<file path="config.mk">
export PLATFORM = ihp-sg13g2
export DESIGN_NAME = multicycle_control_flat
export DESIGN_NICKNAME = d
export VERILOG_FILES = /design/src/rtl/mc_pkg.sv /design/src/rtl/multicycle_control_if.sv /design/src/rtl/mc_alu_decode.sv /design/src/rtl/multicycle_control.sv /design/src/flat_wrapper.sv
export SDC_FILE = /design/constraint.sdc
export NUM_CORES = 1
export LEC_CHECK = 0
export BUFFER_PORTS_ARGS = -buffer_cell sg13g2_buf_4
export CAP_MARGIN = 20
export CORE_ASPECT_RATIO = 1.2
export CORE_MARGIN = 20
export CORE_UTILIZATION = 47
export DETAILED_ROUTE_END_ITERATION = 10
export PLACE_DENSITY_LB_ADDON = 0.12
export RECOVER_POWER = 100
export SYNTH_ARGS = -nofsm -noshare
export SYNTH_HDL_FRONTEND = slang
export SYNTH_SLANG_ARGS = --single-unit
</file>
<file path="constraint.sdc">
create_clock -name clk -period 1.3 [get_ports clk]
set_clock_uncertainty 0.2 [all_clocks]
set_input_delay 0 -clock clk [delete_from_list [all_inputs] [get_ports clk]]
set_output_delay 0 -clock clk [all_outputs]
set_load 0.005 [all_outputs]
</file>
<file path="src/rtl/mc_pkg.sv">
`default_nettype none
// ============================================================================
// Module      : mc_pkg
// Description : Encodings, state enum and Moore output decode for the
//               multi-cycle MIPS-subset control sequencer.
// Revision    : 1.0  initial release
// ============================================================================
package mc_pkg;

    typedef enum logic [3:0] {
        S_FETCH  = 4'd0,
        S_DECODE = 4'd1,
        S_MEMADR = 4'd2,
        S_MEMRD  = 4'd3,
        S_MEMWB  = 4'd4,
        S_MEMWR  = 4'd5,
        S_EXEC   = 4'd6,
        S_ALUWB  = 4'd7,
        S_BRANCH = 4'd8,
        S_JUMP   = 4'd9,
        S_TRAP   = 4'd10
    } state_t;

    localparam logic [5:0] c_op_rtype = 6'b000000;
    localparam logic [5:0] c_op_lw    = 6'b100011;
    localparam logic [5:0] c_op_sw    = 6'b101011;
    localparam logic [5:0] c_op_beq   = 6'b000100;
    localparam logic [5:0] c_op_j     = 6'b000010;

    localparam logic [5:0] c_fn_add = 6'b100000;
    localparam logic [5:0] c_fn_sub = 6'b100010;
    localparam logic [5:0] c_fn_and = 6'b100100;
    localparam logic [5:0] c_fn_or  = 6'b100101;
    localparam logic [5:0] c_fn_slt = 6'b101010;

    localparam logic [3:0] c_alu_and = 4'b0000;
    localparam logic [3:0] c_alu_or  = 4'b0001;
    localparam logic [3:0] c_alu_add = 4'b0010;
    localparam logic [3:0] c_alu_sub = 4'b0110;
    localparam logic [3:0] c_alu_slt = 4'b0111;
    localparam logic [3:0] c_alu_bad = 4'b1111;

    localparam logic [1:0] c_srcb_rt     = 2'b00;
    localparam logic [1:0] c_srcb_four   = 2'b01;
    localparam logic [1:0] c_srcb_imm    = 2'b10;
    localparam logic [1:0] c_srcb_imm_sh = 2'b11;

    localparam logic [1:0] c_pcs_alu    = 2'b00;
    localparam logic [1:0] c_pcs_aluout = 2'b01;
    localparam logic [1:0] c_pcs_jump   = 2'b10;

    typedef struct packed {
        logic       mem_req;
        logic       iord;
        logic       memwrite;
        logic       pc_en;
        logic [1:0] pcsource;
        logic       alusrca;
        logic [1:0] alusrcb;
        logic       extop;
        logic [3:0] aluop;
        logic       regdst;
        logic       regwrite;
        logic       mem2reg;
        logic       instr_done;
        logic       illegal;
    } ctl_t;

    // State-only part of the control word; the Mealy terms are ORed in by the FSM.
    function automatic ctl_t moore_ctl(input state_t s, input logic [3:0] exec_aluop);
        ctl_t c;
        c = '0;
        case (s)
            S_FETCH: begin
                c.mem_req = 1'b1;
                c.alusrcb = c_srcb_four;
                c.aluop   = c_alu_add;
                c.pcsource = c_pcs_alu;
            end
            S_DECODE: begin
                c.alusrcb = c_srcb_imm_sh;
                c.extop   = 1'b1;
                c.aluop   = c_alu_add;
            end
            S_MEMADR: begin
                c.alusrca = 1'b1;
                c.alusrcb = c_srcb_imm;
                c.extop   = 1'b1;
                c.aluop   = c_alu_add;
            end
            S_MEMRD: begin
                c.mem_req = 1'b1;
                c.iord    = 1'b1;
            end
            S_MEMWB: begin
                c.regwrite   = 1'b1;
                c.mem2reg    = 1'b1;
                c.instr_done = 1'b1;
            end
            S_MEMWR: begin
                c.mem_req  = 1'b1;
                c.memwrite = 1'b1;
                c.iord     = 1'b1;
            end
            S_EXEC: begin
                c.alusrca = 1'b1;
                c.alusrcb = c_srcb_rt;
                c.aluop   = exec_aluop;
            end
            S_ALUWB: begin
                c.regwrite   = 1'b1;
                c.regdst     = 1'b1;
                c.instr_done = 1'b1;
            end
            S_BRANCH: begin
                c.alusrca    = 1'b1;
                c.alusrcb    = c_srcb_rt;
                c.aluop      = c_alu_sub;
                c.pcsource   = c_pcs_aluout;
                c.instr_done = 1'b1;
            end
            S_JUMP: begin
                c.pcsource   = c_pcs_jump;
                c.pc_en      = 1'b1;
                c.instr_done = 1'b1;
            end
            S_TRAP: begin
                c.illegal = 1'b1;
            end
            default: c = '0;
        endcase
        return c;
    endfunction

endpackage
`default_nettype wire

</file>
<file path="src/rtl/multicycle_control_if.sv">
`default_nettype none
// ============================================================================
// Module      : multicycle_control_if
// Description : Control/status bundle between sequencer (master) and datapath.
// Revision    : 1.0  initial release
// ============================================================================
interface multicycle_control_if;

    logic [5:0] opcode;
    logic [5:0] func;
    logic       zero;
    logic       mem_ready;

    logic       mem_req;
    logic       iord;
    logic       memwrite;
    logic       irwrite;
    logic       pc_en;
    logic [1:0] pcsource;
    logic       alusrca;
    logic [1:0] alusrcb;
    logic       extop;
    logic [3:0] aluop;
    logic       regdst;
    logic       regwrite;
    logic       mem2reg;
    logic       instr_done;
    logic       illegal;

    modport master (
        input  opcode, func, zero, mem_ready,
        output mem_req, iord, memwrite, irwrite, pc_en, pcsource,
               alusrca, alusrcb, extop, aluop, regdst, regwrite,
               mem2reg, instr_done, illegal
    );

    modport slave (
        output opcode, func, zero, mem_ready,
        input  mem_req, iord, memwrite, irwrite, pc_en, pcsource,
               alusrca, alusrcb, extop, aluop, regdst, regwrite,
               mem2reg, instr_done, illegal
    );

endinterface
`default_nettype wire

</file>
<file path="src/rtl/mc_alu_decode.sv">
`default_nettype none
// ============================================================================
// Module      : mc_alu_decode
// Description : R-type func field to ALU operation, with a legality flag.
// Revision    : 1.0  initial release
// ============================================================================
module mc_alu_decode
    import mc_pkg::*;
(
    input  logic [5:0] func,
    output logic [3:0] aluop,
    output logic       valid
);

    always_comb begin
        aluop = c_alu_bad;
        valid = 1'b1;
        case (func)
            c_fn_add: aluop = c_alu_add;
            c_fn_sub: aluop = c_alu_sub;
            c_fn_and: aluop = c_alu_and;
            c_fn_or:  aluop = c_alu_or;
            c_fn_slt: aluop = c_alu_slt;
            default:  valid = 1'b0;
        endcase
    end

endmodule
`default_nettype wire

</file>
<file path="src/rtl/multicycle_control.sv">
`default_nettype none
// ============================================================================
// Module      : multicycle_control
// Description : Moore sequencer stepping MIPS-subset instructions through
//               fetch/decode/execute/memory/write-back with a req/ready memory.
// Revision    : 1.0  initial release
// ============================================================================
module multicycle_control
    import mc_pkg::*;
(
    input  logic                        clk,
    input  logic                        rst_n,
    multicycle_control_if.master        bus
);

    state_t     r_state;
    state_t     w_next;
    state_t     w_target;
    logic       r_run;
    ctl_t       r_ctl;
    logic [3:0] w_fn_aluop;
    logic       w_fn_valid;
    logic       w_fetch_hit;

    mc_alu_decode u_alu_decode (
        .func  (bus.func),
        .aluop (w_fn_aluop),
        .valid (w_fn_valid)
    );

    always_comb begin
        w_next = r_state;
        case (r_state)
            S_FETCH:  if (bus.mem_ready) w_next = S_DECODE;
            S_DECODE: begin
                case (bus.opcode)
                    c_op_rtype:       w_next = S_EXEC;
                    c_op_lw, c_op_sw: w_next = S_MEMADR;
                    c_op_beq:         w_next = S_BRANCH;
                    c_op_j:           w_next = S_JUMP;
                    default:          w_next = S_TRAP;
                endcase
            end
            S_MEMADR: w_next = (bus.opcode == c_op_sw) ? S_MEMWR : S_MEMRD;
            S_MEMRD:  if (bus.mem_ready) w_next = S_MEMWB;
            S_MEMWB:  w_next = S_FETCH;
            S_MEMWR:  if (bus.mem_ready) w_next = S_FETCH;
            S_EXEC:   w_next = w_fn_valid ? S_ALUWB : S_TRAP;
            S_ALUWB:  w_next = S_FETCH;
            S_BRANCH: w_next = S_FETCH;
            S_JUMP:   w_next = S_FETCH;
            S_TRAP:   w_next = S_TRAP;
            default:  w_next = S_FETCH;
        endcase
    end

    // The first edge after reset only arms run; the FETCH outputs appear with it.
    assign w_target = r_run ? w_next : S_FETCH;

    // Control word is registered from the next state, so state-only outputs
    // come straight from flops. The EXEC aluop is captured on DECODE->EXEC,
    // which is safe because the instruction register is already stable then.
    always_ff @(posedge clk or negedge rst_n) begin
        if (!rst_n) begin
            r_state <= S_FETCH;
            r_run   <= 1'b0;
            r_ctl   <= '0;
        end else begin
            r_run   <= 1'b1;
            r_state <= w_target;
            r_ctl   <= moore_ctl(w_target, w_fn_aluop);
        end
    end

    assign w_fetch_hit = r_run && (r_state == S_FETCH) && bus.mem_ready;

    assign bus.mem_req    = r_ctl.mem_req;
    assign bus.iord       = r_ctl.iord;
    assign bus.memwrite   = r_ctl.memwrite;
    assign bus.irwrite    = w_fetch_hit;
    assign bus.pc_en      = r_ctl.pc_en | w_fetch_hit
                          | (r_run && (r_state == S_BRANCH) && bus.zero);
    assign bus.pcsource   = r_ctl.pcsource;
    assign bus.alusrca    = r_ctl.alusrca;
    assign bus.alusrcb    = r_ctl.alusrcb;
    assign bus.extop      = r_ctl.extop;
    assign bus.aluop      = r_ctl.aluop;
    assign bus.regdst     = r_ctl.regdst;
    assign bus.regwrite   = r_ctl.regwrite;
    assign bus.mem2reg    = r_ctl.mem2reg;
    assign bus.instr_done = r_ctl.instr_done
                          | (r_run && (r_state == S_MEMWR) && bus.mem_ready);
    assign bus.illegal    = r_ctl.illegal;

endmodule
`default_nettype wire

</file>
<file path="src/flat_wrapper.sv">
// flat-port wrapper written by rule: the top's interface ports become plain ports
module multicycle_control_flat import mc_pkg::*;
  (clk, rst_n, bus_opcode, bus_func, bus_zero, bus_mem_ready, bus_mem_req, bus_iord, bus_memwrite, bus_irwrite, bus_pc_en, bus_pcsource, bus_alusrca, bus_alusrcb, bus_extop, bus_aluop, bus_regdst, bus_regwrite, bus_mem2reg, bus_instr_done, bus_illegal);
  multicycle_control_if bus_i ();
  input  logic clk;
  input  logic rst_n;
  input wire logic [$bits(bus_i.opcode)-1:0] bus_opcode;
  input wire logic [$bits(bus_i.func)-1:0] bus_func;
  input wire logic [$bits(bus_i.zero)-1:0] bus_zero;
  input wire logic [$bits(bus_i.mem_ready)-1:0] bus_mem_ready;
  output wire logic [$bits(bus_i.mem_req)-1:0] bus_mem_req;
  output wire logic [$bits(bus_i.iord)-1:0] bus_iord;
  output wire logic [$bits(bus_i.memwrite)-1:0] bus_memwrite;
  output wire logic [$bits(bus_i.irwrite)-1:0] bus_irwrite;
  output wire logic [$bits(bus_i.pc_en)-1:0] bus_pc_en;
  output wire logic [$bits(bus_i.pcsource)-1:0] bus_pcsource;
  output wire logic [$bits(bus_i.alusrca)-1:0] bus_alusrca;
  output wire logic [$bits(bus_i.alusrcb)-1:0] bus_alusrcb;
  output wire logic [$bits(bus_i.extop)-1:0] bus_extop;
  output wire logic [$bits(bus_i.aluop)-1:0] bus_aluop;
  output wire logic [$bits(bus_i.regdst)-1:0] bus_regdst;
  output wire logic [$bits(bus_i.regwrite)-1:0] bus_regwrite;
  output wire logic [$bits(bus_i.mem2reg)-1:0] bus_mem2reg;
  output wire logic [$bits(bus_i.instr_done)-1:0] bus_instr_done;
  output wire logic [$bits(bus_i.illegal)-1:0] bus_illegal;
  assign bus_i.opcode = bus_opcode;
  assign bus_i.func = bus_func;
  assign bus_i.zero = bus_zero;
  assign bus_i.mem_ready = bus_mem_ready;
  assign bus_mem_req = bus_i.mem_req;
  assign bus_iord = bus_i.iord;
  assign bus_memwrite = bus_i.memwrite;
  assign bus_irwrite = bus_i.irwrite;
  assign bus_pc_en = bus_i.pc_en;
  assign bus_pcsource = bus_i.pcsource;
  assign bus_alusrca = bus_i.alusrca;
  assign bus_alusrcb = bus_i.alusrcb;
  assign bus_extop = bus_i.extop;
  assign bus_aluop = bus_i.aluop;
  assign bus_regdst = bus_i.regdst;
  assign bus_regwrite = bus_i.regwrite;
  assign bus_mem2reg = bus_i.mem2reg;
  assign bus_instr_done = bus_i.instr_done;
  assign bus_illegal = bus_i.illegal;
  multicycle_control u_core (.clk(clk), .rst_n(rst_n), .bus(bus_i));
endmodule
</file>
### Word-level counts from Yosys, hierarchy flattened

Index checks and enable logic that the tools add are counted.

* output and inout bits: 20
* word-level logic and storage cells: 87
* register bits after elaboration: 24
* input bits: 16

* mux-type cells: 24
* equal/unequal tests: 26
* bitwise operators: 3
* reduce and logical (&&, ||, !) cells: 18

Operators with widths (count)
* $eq A6 B6 Y1 const B: 7
* $pmux W4 S7: 1
* $eq A4 B3 Y1 const B: 6
* $eq A4 B4 Y1 const B: 5
* $mux W4: 5
* $pmux W4 S5: 1
* $eq A4 B2 Y1 const B: 4
* $pmux W4 S4: 1
* $mux W1: 12
* $pmux W4 S3: 1
* $reduce_or A3 Y1: 3
* $eq A4 B1 Y1 const B: 2
* $logic_not A4 Y1: 2
* $reduce_or A2 Y1: 4
* $eq A6 B2 Y1 const B: 1
* $eq A6 B3 Y1 const B: 1
* $logic_and A1 B1 Y1: 6
* $logic_not A6 Y1: 1
* $pmux W2 S3: 1
* $reduce_or A5 Y1: 1
* $pmux W2 S2: 1
* $reduce_or A4 Y1: 1
* $mux W3: 1
* $or A1 B1 Y1: 3

### Longest topological paths before layout

Gate-level depths: netlist of the first run.

* depth after elaboration: 9
* gate-level depth with buffers: 9
* gate-level depth less buffers: 7

### Hierarchy

From an unflattened synthesis of the first run, not the netlist that was laid out.

* cell total of the unflattened synthesis: 146
* area total of the unflattened synthesis: 2255.2 um^2

Modules (own cells, without submodules)
* multicycle_control: cells an instance 135, times used 1, sequential area each 1077.8 um^2, area each 2150.0 um^2
* mc_alu_decode: cells an instance 11, times used 1, sequential area each 0.0 um^2, area each 105.2 um^2

### Least setup slack after synthesis of the first run

Ideal clock, no wire load.

* path type: flip-flop to flip-flop
* from: register u_core.r_state[1]
* to: register u_core.r_ctl (netlist bit u_core.bus.aluop[1])
* buffers on the path: 0
* arrival time: 1090 ps
* cell stages (with the launch flop): 8
* setup time: 119 ps
* required time: 981 ps
* path slack: -109 ps
* clock period less this slack: 1409 ps
* path through: dfrbpq_1 -> nor2b_1 -> and2_1 -> nor2b_1 -> nor3_2 -> or4_1 -> a21o_1 -> nand3_1

* word-level cells in the longest chain between the ends: 6
* elaborated cells between the ends (all ways): 19
* those cells by class: eq/ne (10); mux (6); reduce/logical (3)

RTL lines
* start, declared: RTL line multicycle_control.sv:16 `state_t r_state;`
* start signal, assigned: RTL line multicycle_control.sv:70 `r_state <= w_target;`
* $eq A4 B4 Y1 (tied with other cells): RTL line multicycle_control.sv:33 `case (r_state)`
* $pmux W4 S7 (*): RTL line multicycle_control.sv:33
* $mux W4 (*): RTL line multicycle_control.sv:58 `assign w_target = r_run ? w_next : S_FETCH;`
* $eq A4 B1 Y1 (tied with other cells): RTL line mc_pkg.sv:73 `case (s)`
* $reduce_or A3 Y1 (no source line)
* $pmux W4 S3 (*): RTL line mc_pkg.sv:73
* end signal, assigned: RTL line multicycle_control.sv:71 `r_ctl <= moore_ctl(w_target, w_fn_aluop);`
* end, declared: RTL line multicycle_control.sv:20 `ctl_t r_ctl;`

Mark *: on every way between the ends. The rest lies on a longest branch, timed or not.

### Worst setup path after layout of the first run

* from: register u_core.r_state[1]
* to: register u_core.r_ctl[1] in the netlist's numbering

* word-level cells in the longest chain between the ends: 6
* elaborated cells between the ends (all ways): 18
* those cells by class: eq/ne (10); mux (6); reduce/logical (2)

RTL lines (RTL line)
* $eq A4 B4 Y1 (tied with other cells): multicycle_control.sv:33
* $pmux W4 S7 (*): multicycle_control.sv:33
* $mux W4 (*): multicycle_control.sv:58
* $eq A4 B3 Y1 / $eq A4 B4 Y1 (equally long branches): mc_pkg.sv:73
* $reduce_or A4 Y1 (no source line) (*)
* $mux W1 (*): mc_pkg.sv:73

Marked as above.

==> impl_metrics.json, run 1 <==
{
  "status": "complete, but fails checks",
  "violations_in_the_final_reports": "negative setup slack",
  "num_io_pins": 36,
  "leak_pwr_nw": 76.46,
  "postRouteAntennaNets": 0,
  "max_cap_violations": 0,
  "via_count": 1337,
  "min_from": "bus_func[3]",
  "hpwl_um": 3766,
  "clock_tree.htree_level_count": 2,
  "post_detailed_route_wirelength_per_cell_um": 23.02,
  "rrSetupSlack_ns": -0.24,
  "grt_setup_unrepaired": "yes",
  "comb_power_share_pct": 24.5,
  "synth_warnings": 1,
  "main_combinational_cell_family_by_area_after_synthesis": "simple AND/OR/NAND/NOR gates",
  "timing_max_transition_violations_final": 0,
  "crit_required_ns": 1.19,
  "core_region_area_um2": 4180,
  "end_kind": "flip-flop",
  "finalWorstPathRequiredPeriod_ns": 1.542,
  "slew_headroom_pct": 90.52,
  "timing.setup.tns_ns": -3.444,
  "die-area_um2": 11680,
  "fmax_ghz": 0.6486,
  "gp_routability_congestion": 0.5426,
  "placement_cell_area_um2": 2916,
  "detail_route.wirelength_um": 5479,
  "power.density_nw_per_um2": 454.1,
  "clock-root-buffer": "sg13g2_buf_2",
  "tritoncts.num_buffers": 5,
  "clk_transition_reported_paths_ns": 0.07,
  "min-delay-path-class": "in -> reg",
  "nWellTaps": 0,
  "syn_inst": 134,
  "finish.utilization_pct": 83.38,
  "pins_over_their_fanout_limit": 0,
  "tritoncts_num_sinks": 22,
  "timing.critical_path.fanout_max": 7,
  "rows": 18,
  "drt_iter0_drc": 93,
  "post_synth_and_or_nand_nor_area_fraction_pct": 33.50,
  "first_global_vias": 1231,
  "critical_path_arrival_ns": 1.43,
  "fin_crit_sh_pct": 118.6,
  "post_synth.cell_area_avg_um2": 16.21,
  "final_cells": 238,
  "yosysSeqAreaShare_pct": 49.62,
  "synth_xor_area_share_pct": 1.337,
  "worst_vdd_rail_ir_drop_v": 0.002270,
  "startpoint_of_the_worst_slack_reg_to_reg_timing_path": "u_core.r_state[1]",
  "power.switching_fraction_pct": 20.23,
  "drcViolationCount": 0,
  "total_routing_resource_utilization_after_global_routing_pct": 6.357,
  "num-nets-final": 254,
  "crit_path_start_kind": "flip-flop",
  "setup_viol_count_final": 22,
  "worstMarginPinSlew_ns": 0.2376,
  "total_power_mw": 1.583,
  "placed_cells": 203,
  "grt_remaining_overflow": 0,
  "type_of_the_setup_path_with_the_least_slack": "reg -> reg",
  "crit_start": "u_core.r_state[1]",
  "drt-pass1-iter-count": 4,
  "multiInputGateArea_um2": 1020,
  "antenna_found_initial": 0,
  "synth.mux.area_fraction_pct": 0.9190,
  "io_buffer_count": 35,
  "final_layout_size_suffix_gt1_share_pct": 34.03,
  "stdcell_area_um2": 3485,
  "cts_tree": "done",
  "filler_cell_count": 147,
  "clock_insertion_delay_at_the_later_pin_of_the_skew_report_ns": 0.20,
  "max-clock-path-buffers": 2,
  "power.internal_mw": 1.263,
  "sequentialPowerShare_pct": 61.7,
  "chipWidth_um": 102.1,
  "final_hold_viol_count": 0,
  "mostFrequentLayoutCells": "sg13g2_buf_1 (45), sg13g2_buf_4 (19), sg13g2_dfrbpq_1 (17), sg13g2_buf_2 (16), sg13g2_dlygate4sd2_1 (16)",
  "clock_power_share_pct": 13.8,
  "regArea_um2": 1087,
  "wire_length_of_the_first_global_routing_pass_um": 7790,
  "layout_stage_area_growth_over_the_synthesis_result_pct": 60.48,
  "synth-seq-cells": 22,
  "synthesis.area_um2": 2172,
  "die_y_um": 114.5,
  "num_antenna_cells": 0,
  "finalWorstSetupSlack_ns": -0.2418,
  "grt_max_degree": 9,
  "layout.cells.most_common": "sg13g2_buf_1",
  "postSynthNetCount": 150,
  "initial_core_util_pct": 51.95,
  "synth-compound-area-share_pct": 7.601,
  "ys_types": 36,
  "vias_per_cell": 5.618,
  "switching_power_mw": 0.3202
}
## metal layers
metal / vias up / global-route usage, % / routed length, µm / part of all wire, %
Metal5: - / 0 / 0 / 0
Metal4: 0 / 0 / 321 / 5.9
Metal3: 47 / 8.499 / 2099 / 38
Metal2: 619 / 18.57 / 3058 / 56
Metal1: 671 / - / - / -
## power by group through the flow
stage | sequential, mW | combinational (mW) | clock (mW)
after floorplan | 0.990 | 0.134 | 0
after global placement | 0.992 | 0.280 | 0
after detailed placement | 0.993 | 0.288 | 0
after CTS | 0.978 | 0.336 | 0.226
after global routing | 0.976 | 0.417 | 0.253
final | 0.976 | 0.388 | 0.219
## metrics by stage
step                hold slack, ns  worst slack (ns)
floorplan                  -0.1167          -0.05637
global placement           0.01298          -0.09245
detailed placement         0.01689           -0.1572
CTS                       0.002387           -0.1853
global route               0.02275           -0.3327
finish                     0.01679           -0.2418
## path summary, 6_finish.rpt
| kind | cells past startpoint | end |
|---|---|---|
| max | 9 | u_core.r_ctl[1] |
| min | 5 | u_core.bus.aluop[1] |
| max reg2reg | 9 | u_core.r_ctl[1] |
| min reg2reg | 1 | u_core.bus.mem_req |
| max in group asynchronous | 3 | u_core.bus.iord |
| min in group asynchronous | 2 | u_core.bus.aluop[3] |
## cells in the mapped netlist
cell	count	area share, %
sg13g2_inv_2	1	0.33
sg13g2_buf_8	1	1.1
sg13g2_nor3_1	3	1.3
sg13g2_nor2_2	1	0.50
sg13g2_or3_1	2	1.2
sg13g2_dfrbpq_1	22	50
sg13g2_mux2_2	1	0.92
sg13g2_nor4_2	1	1.0
sg13g2_or2_1	2	0.84
sg13g2_tiehi	1	0.33
sg13g2_a221oi_1	1	0.67
sg13g2_nor2_1	17	5.7
sg13g2_nor3_2	1	0.75
sg13g2_nand2b_2	1	0.67
sg13g2_xnor2_1	1	0.67
sg13g2_o21ai_1	8	3.3
sg13g2_a21o_1	2	1.2
sg13g2_nand3_1	5	2.1
sg13g2_nor2b_1	8	3.3
sg13g2_a21oi_1	3	1.3
sg13g2_and2_1	10	4.2
sg13g2_xor2_1	1	0.67
sg13g2_a21oi_2	1	0.67
sg13g2_nor4_1	2	1.0
sg13g2_nand2b_1	5	2.1
sg13g2_or4_1	1	0.67
sg13g2_nand3b_1	2	1.2
sg13g2_inv_1	5	1.3
sg13g2_or3_2	1	0.67
sg13g2_nand4_1	4	2.0
sg13g2_and4_1	2	1.3
sg13g2_buf_4	2	1.3
sg13g2_a22oi_1	1	0.50
sg13g2_buf_1	8	2.7
sg13g2_and3_1	3	1.8
sg13g2_nand2_1	4	1.3
## state kept, by name (all words and copies together) (netlist names)
name,flops
u_core.bus.alusrcb,2
u_core.bus.illegal,1
u_core.bus.memwrite,1
u_core.bus.regdst,1
u_core.r_state,4
u_core.bus.mem2reg,1
u_core.bus.pcsource,1
u_core.r_ctl,2
u_core.bus.mem_req,1
u_core.r_run,1
u_core.bus.regwrite,1
u_core.bus.alusrca,1
u_core.bus.iord,1
u_core.bus.aluop,4
## area by class of cell
| class | instances | area share [%] |
|---|---|---|
| repair buffers | 108 | 36.65 |
| tie cells | 1 | 0.2082 |
| multi-input cells | 94 | 29.26 |
| clock buffers | 5 | 1.301 |
| flip-flops and latches | 22 | 31.18 |
| clock inverters | 2 | 0.3123 |
| inverters | 6 | 1.093 |
## worst max-delay path, stage by stage, from the launching register on
cell and delay, ns:
sg13g2_dfrbpq_2 0.24, sg13g2_nor2b_2 0.14, sg13g2_and2_1 0.11, sg13g2_nor2b_2 0.14, sg13g2_nor3_2 0.07, sg13g2_buf_2 0.10
sg13g2_buf_2 0.09, sg13g2_xnor2_1 0.14, sg13g2_and2_1 0.13, sg13g2_a21o_1 0.07
## cell families after synthesis
logic type / after synthesis
compound gates: 16
xor+xnor: 2
buf+inv: 17
flops: 22
mux: 1
other cells: 1
simple gates: 75
## what timing repair did
item | in CTS | in global routing
pin swaps | 26 | 19
endpoints found under the setup margin | 22 | 24
gates resized for setup | 25 | 30
setup buffers | 19 | 9
gates cloned | 0 | 0
hold endpoints to repair | 11 | 0
hold buffers | 8 | 0
Power figures use the tool's default switching activity.
==> inputs of run 2 (changes only) <==
--- a/config.mk
+++ b/config.mk
@@ -10,7 +10,9 @@
 export CORE_ASPECT_RATIO = 1.2
 export CORE_MARGIN = 20
 export CORE_UTILIZATION = 47
+export CTS_BUF_LIST = sg13g2_buf_8 sg13g2_buf_16
 export DETAILED_ROUTE_END_ITERATION = 10
+export GPL_ROUTABILITY_DRIVEN = 1
 export PLACE_DENSITY_LB_ADDON = 0.12
 export RECOVER_POWER = 100
 export SYNTH_ARGS = -nofsm -noshare
==> impl_metrics.json, run 2 (synthesis gave the netlist of run 1 again) <==
{
  "status": "complete, but fails checks",
  "violations_in_the_final_reports": "negative setup slack",
  "grt_max_degree": 9,
  "io_buffer_count": 35,
  "final_layout_size_suffix_gt1_share_pct": 31.30,
  "hpwl_um": 3766,
  "die_y_um": 114.5,
  "layout_stage_area_growth_over_the_synthesis_result_pct": 56.72,
  "final_hold_viol_count": 0,
  "stdcell_area_um2": 3404,
  "comb_power_share_pct": 19.7,
  "critical_path_arrival_ns": 1.27,
  "final_cells": 230,
  "wl_metal3_um": 1808,
  "clock_power_share_pct": 25.0,
  "wl_metal2_um": 2894,
  "clock_insertion_delay_at_the_later_pin_of_the_skew_report_ns": 0.14,
  "clock-root-buffer": "sg13g2_buf_8",
  "detailroute.wirelength.metal4_um": 213,
  "max_cap_violations": 0,
  "first_global_vias": 1237,
  "initial_core_util_pct": 51.95,
  "vias_per_cell": 5.517,
  "filler_cell_count": 150,
  "core_region_area_um2": 4180,
  "min-delay-path-class": "in -> reg",
  "num-nets-final": 246,
  "fin_crit_sh_pct": 112.9,
  "setup_viol_count_final": 22,
  "max-clock-path-buffers": 2,
  "power.density_nw_per_um2": 523.7,
  "tritoncts_num_sinks": 22,
  "cts_tree": "done",
  "antenna_found_initial": 0,
  "power.switching_fraction_pct": 18.31,
  "num_antenna_cells": 0,
  "finalWorstSetupSlack_ns": -0.1681,
  "sequentialPowerShare_pct": 55.3,
  "leak_pwr_nw": 80.66,
  "placed_cells": 203,
  "clk_transition_reported_paths_ns": 0.03,
  "worst_vdd_rail_ir_drop_v": 0.007188,
  "drt-pass1-iter-count": 4,
  "postRouteAntennaNets": 0,
  "switching_power_mw": 0.3263,
  "total_routing_resource_utilization_after_global_routing_pct": 6.266,
  "slew_headroom_pct": 90.24,
  "finalWorstPathRequiredPeriod_ns": 1.468,
  "num_io_pins": 36,
  "type_of_the_setup_path_with_the_least_slack": "reg -> reg",
  "total_power_mw": 1.783,
  "drt_iter0_drc": 114,
  "die-area_um2": 11680,
  "via_count": 1269,
  "rows": 18,
  "pins_over_their_fanout_limit": 0,
  "crit_required_ns": 1.10,
  "end_kind": "flip-flop",
  "mostFrequentLayoutCells": "sg13g2_buf_1 (43), sg13g2_buf_4 (19), sg13g2_dfrbpq_1 (18), sg13g2_dlygate4sd2_1 (16)",
  "clock_tree.htree_level_count": 2,
  "detail_route.wirelength_um": 4917,
  "post_detailed_route_wirelength_per_cell_um": 21.38,
  "timing.critical_path.fanout_max": 8,
  "drcViolationCount": 0,
  "timing_max_transition_violations_final": 0,
  "timing.hold.ws_ns": 0.05282,
  "wire_length_of_the_first_global_routing_pass_um": 7804,
  "fmax_ghz": 0.6811,
  "crit_path_start_kind": "flip-flop",
  "placement_cell_area_um2": 2916,
  "worstMarginPinSlew_ns": 0.2447,
  "layout.cells.most_common": "sg13g2_buf_1",
  "power.internal_mw": 1.456,
  "grt_setup_unrepaired": "yes",
  "nWellTaps": 0,
  "chipWidth_um": 102.1,
  "dr.max_layer_used": "Metal4",
  "grt_remaining_overflow": 0,
  "gp_routability_congestion": 0.5426,
  "tritoncts.num_buffers": 5
}
## run 2: power by group through the flow
stage | combinational [mW] | sequential (mW) | clock [mW]
detailed placement | 0.288 | 0.993 | 0
global placement | 0.280 | 0.992 | 0
floorplan | 0.134 | 0.990 | 0
global route | 0.381 | 0.987 | 0.489
finish | 0.351 | 0.985 | 0.446
CTS | 0.334 | 0.988 | 0.456
## run 2: path summary, 6_finish.rpt
path / endpoint / slack (ns) / start / cells past startpoint
worst max-delay path: u_core.bus.alusrca / -0.17 / u_core.r_state[1] / 8
worst min-delay path: u_core.bus.aluop[2] / 0.05 / bus_func[1] / 5
worst max register to register: u_core.bus.alusrca / -0.17 / u_core.r_state[1] / 8
worst min register to register: u_core.bus.mem_req / 0.16 / u_core.r_run / 1
max in group asynchronous: u_core.bus.iord / 0.34 / rst_n / 3
min in group asynchronous: u_core.bus.aluop[3] / 0.25 / rst_n / 2
## run 2: timing repair
item / in CTS / in global routing
setup buffers: 13 / 7
pin swaps: 21 / 15
gates resized for setup: 24 / 16
hold buffers: 6 / 0
setup endpoints to repair: 22 / 22
endpoints found under the hold margin: 11 / 0
## run 2: per-stage QoR
step	util (%)	worst slack [ns]	TNS, ns
6_report	81.42	-0.1681	-2.432
5_1_grt	81.42	-0.2559	-4.051
4_1_cts	78.99	-0.1282	-1.530
3_5_place_dp	69.75	-0.1572	-2.065
3_3_place_gp	69.75	-0.09245	-1.054
2_1_floorplan	-	-0.05637	-0.1737
## run 2: final cells by class
type                    instances  area (µm²)  share of cell area, %
clock inverters                 2       10.89                 0.3198
multi-input cells              94        1012                  29.74
inverters                       6       34.47                  1.013
repair buffers                100        1136                  33.37
clock buffers                   5       117.9                  3.465
flip-flops and latches         22        1085                  31.88
tie cells                       1       7.258                 0.2132
## run 2: layer usage
metal   up-vias  GRT usage [%]
Metal3       46          8.682
Metal2      564          17.87
Metal5        -              0
Metal4        0              0
Metal1      659              -
## run 2: critical path, stage by stage, from the launching register on
cell,delay (ns)
sg13g2_dfrbpq_2,0.22
sg13g2_nor2b_2,0.11
sg13g2_and2_1,0.08
sg13g2_a221oi_1,0.19
sg13g2_and2_2,0.17
sg13g2_a21oi_2,0.08
sg13g2_buf_2,0.11
sg13g2_and2_1,0.08
sg13g2_o21ai_1,0.10
==> inputs of run 3 (changes only) <==
--- a/config.mk
+++ b/config.mk
@@ -15,6 +15,7 @@
 export GPL_ROUTABILITY_DRIVEN = 1
 export PLACE_DENSITY_LB_ADDON = 0.12
 export RECOVER_POWER = 100
+export SETUP_SLACK_MARGIN = 0.15
 export SYNTH_ARGS = -nofsm -noshare
 export SYNTH_HDL_FRONTEND = slang
 export SYNTH_SLANG_ARGS = --single-unit
==> impl_metrics.json, run 3 (synthesis gave the netlist of run 1 again) <==
{
  "gp_routability_congestion": 0.5480,
  "reg2regPathDepth": 9,
  "die_y_um": 114.5,
  "layout.cells.most_common": "sg13g2_buf_1",
  "timing.hold.worst_path_depth": 5,
  "final_layout_size_suffix_gt1_share_pct": 29.25,
  "slew_headroom_pct": 90.40,
  "grt_max_degree": 9,
  "die-area_um2": 11680,
  "timing_max_transition_violations_final": 0,
  "drcViolationCount": 0,
  "detail_route.wirelength_um": 6540,
  "via_count": 1505,
  "power.density_nw_per_um2": 515.6,
  "min-delay-path-class": "in -> reg",
  "grt_remaining_overflow": 0,
  "rrSetupSlack_ns": -0.29,
  "placement_cell_area_um2": 2932,
  "hpwl_um": 3827,
  "critical_path_arrival_ns": 1.42,
  "multiInputGateArea_um2": 1007,
  "tritoncts.num_buffers": 5,
  "post_detailed_route_wirelength_per_cell_um": 25.85,
  "grt_setup_unrepaired": "yes",
  "io_buffer_count": 35,
  "mostFrequentLayoutCells": "sg13g2_buf_1 (61), sg13g2_dfrbpq_1 (18), sg13g2_dlygate4sd2_1 (17), sg13g2_buf_4 (16), sg13g2_buf_2 (13)",
  "setup_viol_count_final": 22,
  "num_antenna_cells": 0,
  "leak_pwr_nw": 73.44,
  "rows": 18,
  "fin_crit_sh_pct": 122.4,
  "startpoint_of_the_worst_slack_reg_to_reg_timing_path": "u_core.r_state[2]",
  "timing.setup.tns_ns": -4.333,
  "clock-root-buffer": "sg13g2_buf_8",
  "regArea_um2": 1085,
  "finalWorstPathRequiredPeriod_ns": 1.591,
  "initial_core_util_pct": 51.95,
  "type_of_the_setup_path_with_the_least_slack": "reg -> reg",
  "stdcell_area_um2": 3609,
  "worstMarginPinSlew_ns": 0.2406,
  "vias_per_cell": 5.949,
  "max-clock-path-buffers": 2,
  "worstHoldEndpoint": "u_core.bus.aluop[0]",
  "postRouteAntennaNets": 0,
  "num-nets-final": 268,
  "core_region_area_um2": 4180,
  "clk_transition_reported_paths_ns": 0.03,
  "crit_path_start_kind": "flip-flop",
  "violations_in_the_final_reports": "negative setup slack",
  "chipWidth_um": 102.1,
  "layout_stage_area_growth_over_the_synthesis_result_pct": 66.17,
  "min_from": "bus_func[1]",
  "final_cells": 253,
  "num_io_pins": 36,
  "tritoncts_num_sinks": 22,
  "total_routing_resource_utilization_after_global_routing_pct": 6.665,
  "cts_tree": "done",
  "final_hold_viol_count": 0,
  "antenna_found_initial": 0,
  "clock_tree.htree_level_count": 2,
  "fmax_ghz": 0.6287,
  "first_global_vias": 1255,
  "drt-pass1-iter-count": 4,
  "pins_over_their_fanout_limit": 0,
  "end_kind": "flip-flop",
  "timing.critical_path.fanout_max": 7,
  "wire_length_of_the_first_global_routing_pass_um": 8164,
  "drt_iter0_drc": 173,
  "placed_cells": 205,
  "clock_insertion_delay_at_the_later_pin_of_the_skew_report_ns": 0.14,
  "max_cap_violations": 0,
  "nWellTaps": 0,
  "filler_cell_count": 126,
  "finalWorstSetupSlack_ns": -0.2906,
  "status": "complete, but fails checks",
  "finish.utilization_pct": 86.33,
  "worstReg2RegEnd": "u_core.bus.aluop[1]",
  "crit_required_ns": 1.13,
  "worst_vdd_rail_ir_drop_v": 0.002978
}
run 3: cell count changes in the layout (fill, tap and decap cells not counted), moves of 2 or more:
cell                  before  now
sg13g2_buf_4              19   16
sg13g2_buf_1              43   61
sg13g2_dlygate4sd3_1       6    8
sg13g2_buf_2              11   13
sg13g2_buf_8              10   12
run 3: worst max-delay path, stage by stage (launching register included):
cell and delay [ns]:
sg13g2_dfrbpq_2 0.23, sg13g2_buf_8 0.10, sg13g2_nor2_1 0.04, sg13g2_and2_1 0.09, sg13g2_o21ai_1 0.11, sg13g2_nand3_1 0.17
sg13g2_buf_1 0.11, sg13g2_or4_1 0.23, sg13g2_a21o_1 0.13, sg13g2_nand3_1 0.05
run 3: what timing repair did:
| action | in CTS | in global routing |
|---|---|---|
| setup endpoints to repair | 23 | 24 |
| resized for setup | 15 | 28 |
| endpoints found under the hold margin | 11 | 0 |
| pin swaps | 14 | 10 |
| hold buffers | 8 | 0 |
| setup buffers | 19 | 13 |
run 3: layout make-up:
cell class / instances / share of cell area [%]
clock buffers: 5 / 3.268
clock inverters: 3 / 0.4525
inverters: 6 / 1.106
multi-input cells: 94 / 27.90
flip-flops and latches: 22 / 30.07
tie cells: 1 / 0.2011
repair buffers: 122 / 37.00
run 3: stage by stage:
stage                     hold WS [ns]  setup slack [ns]  power [mW]
after detailed placement     -0.003073           -0.1565       1.280
final                          0.06969           -0.2906       1.861
after floorplan                -0.1167          -0.05637       1.131
after global routing           0.09276           -0.3604       1.924
after CTS                      0.03187           -0.1471       1.789
after global placement       -0.003562           -0.1095       1.272
run 3: report_power, final:
group	internal [mW]	switching, mW
combinational	0.225	0.177
sequential	0.969	0.0142
clock	0.291	0.184
total	1.49	0.375
run 3: worst max path at each step:
stage	endpoint	start
finish	u_core.bus.aluop[1]	u_core.r_state[2]
global route	bus_pc_en	u_core.r_state[2]
CTS	bus_pc_en	u_core.r_state[3]
detailed placement	u_core.r_ctl[1]	u_core.r_state[2]
global placement	u_core.bus.aluop[1]	bus_func[4]
floorplan	u_core.bus.iord	u_core.r_state[2]
run 3: per-layer routing:
metal / vias up / GRT usage (%) / wire length [µm] / share of wire, %
Metal1: 709 / - / - / -
Metal2: 699 / 19.97 / 3520 / 54
Metal3: 95 / 8.468 / 2379 / 36
Metal4: 2 / 0.1317 / 638 / 9.8
Metal5: - / 0 / 2 / 0.031
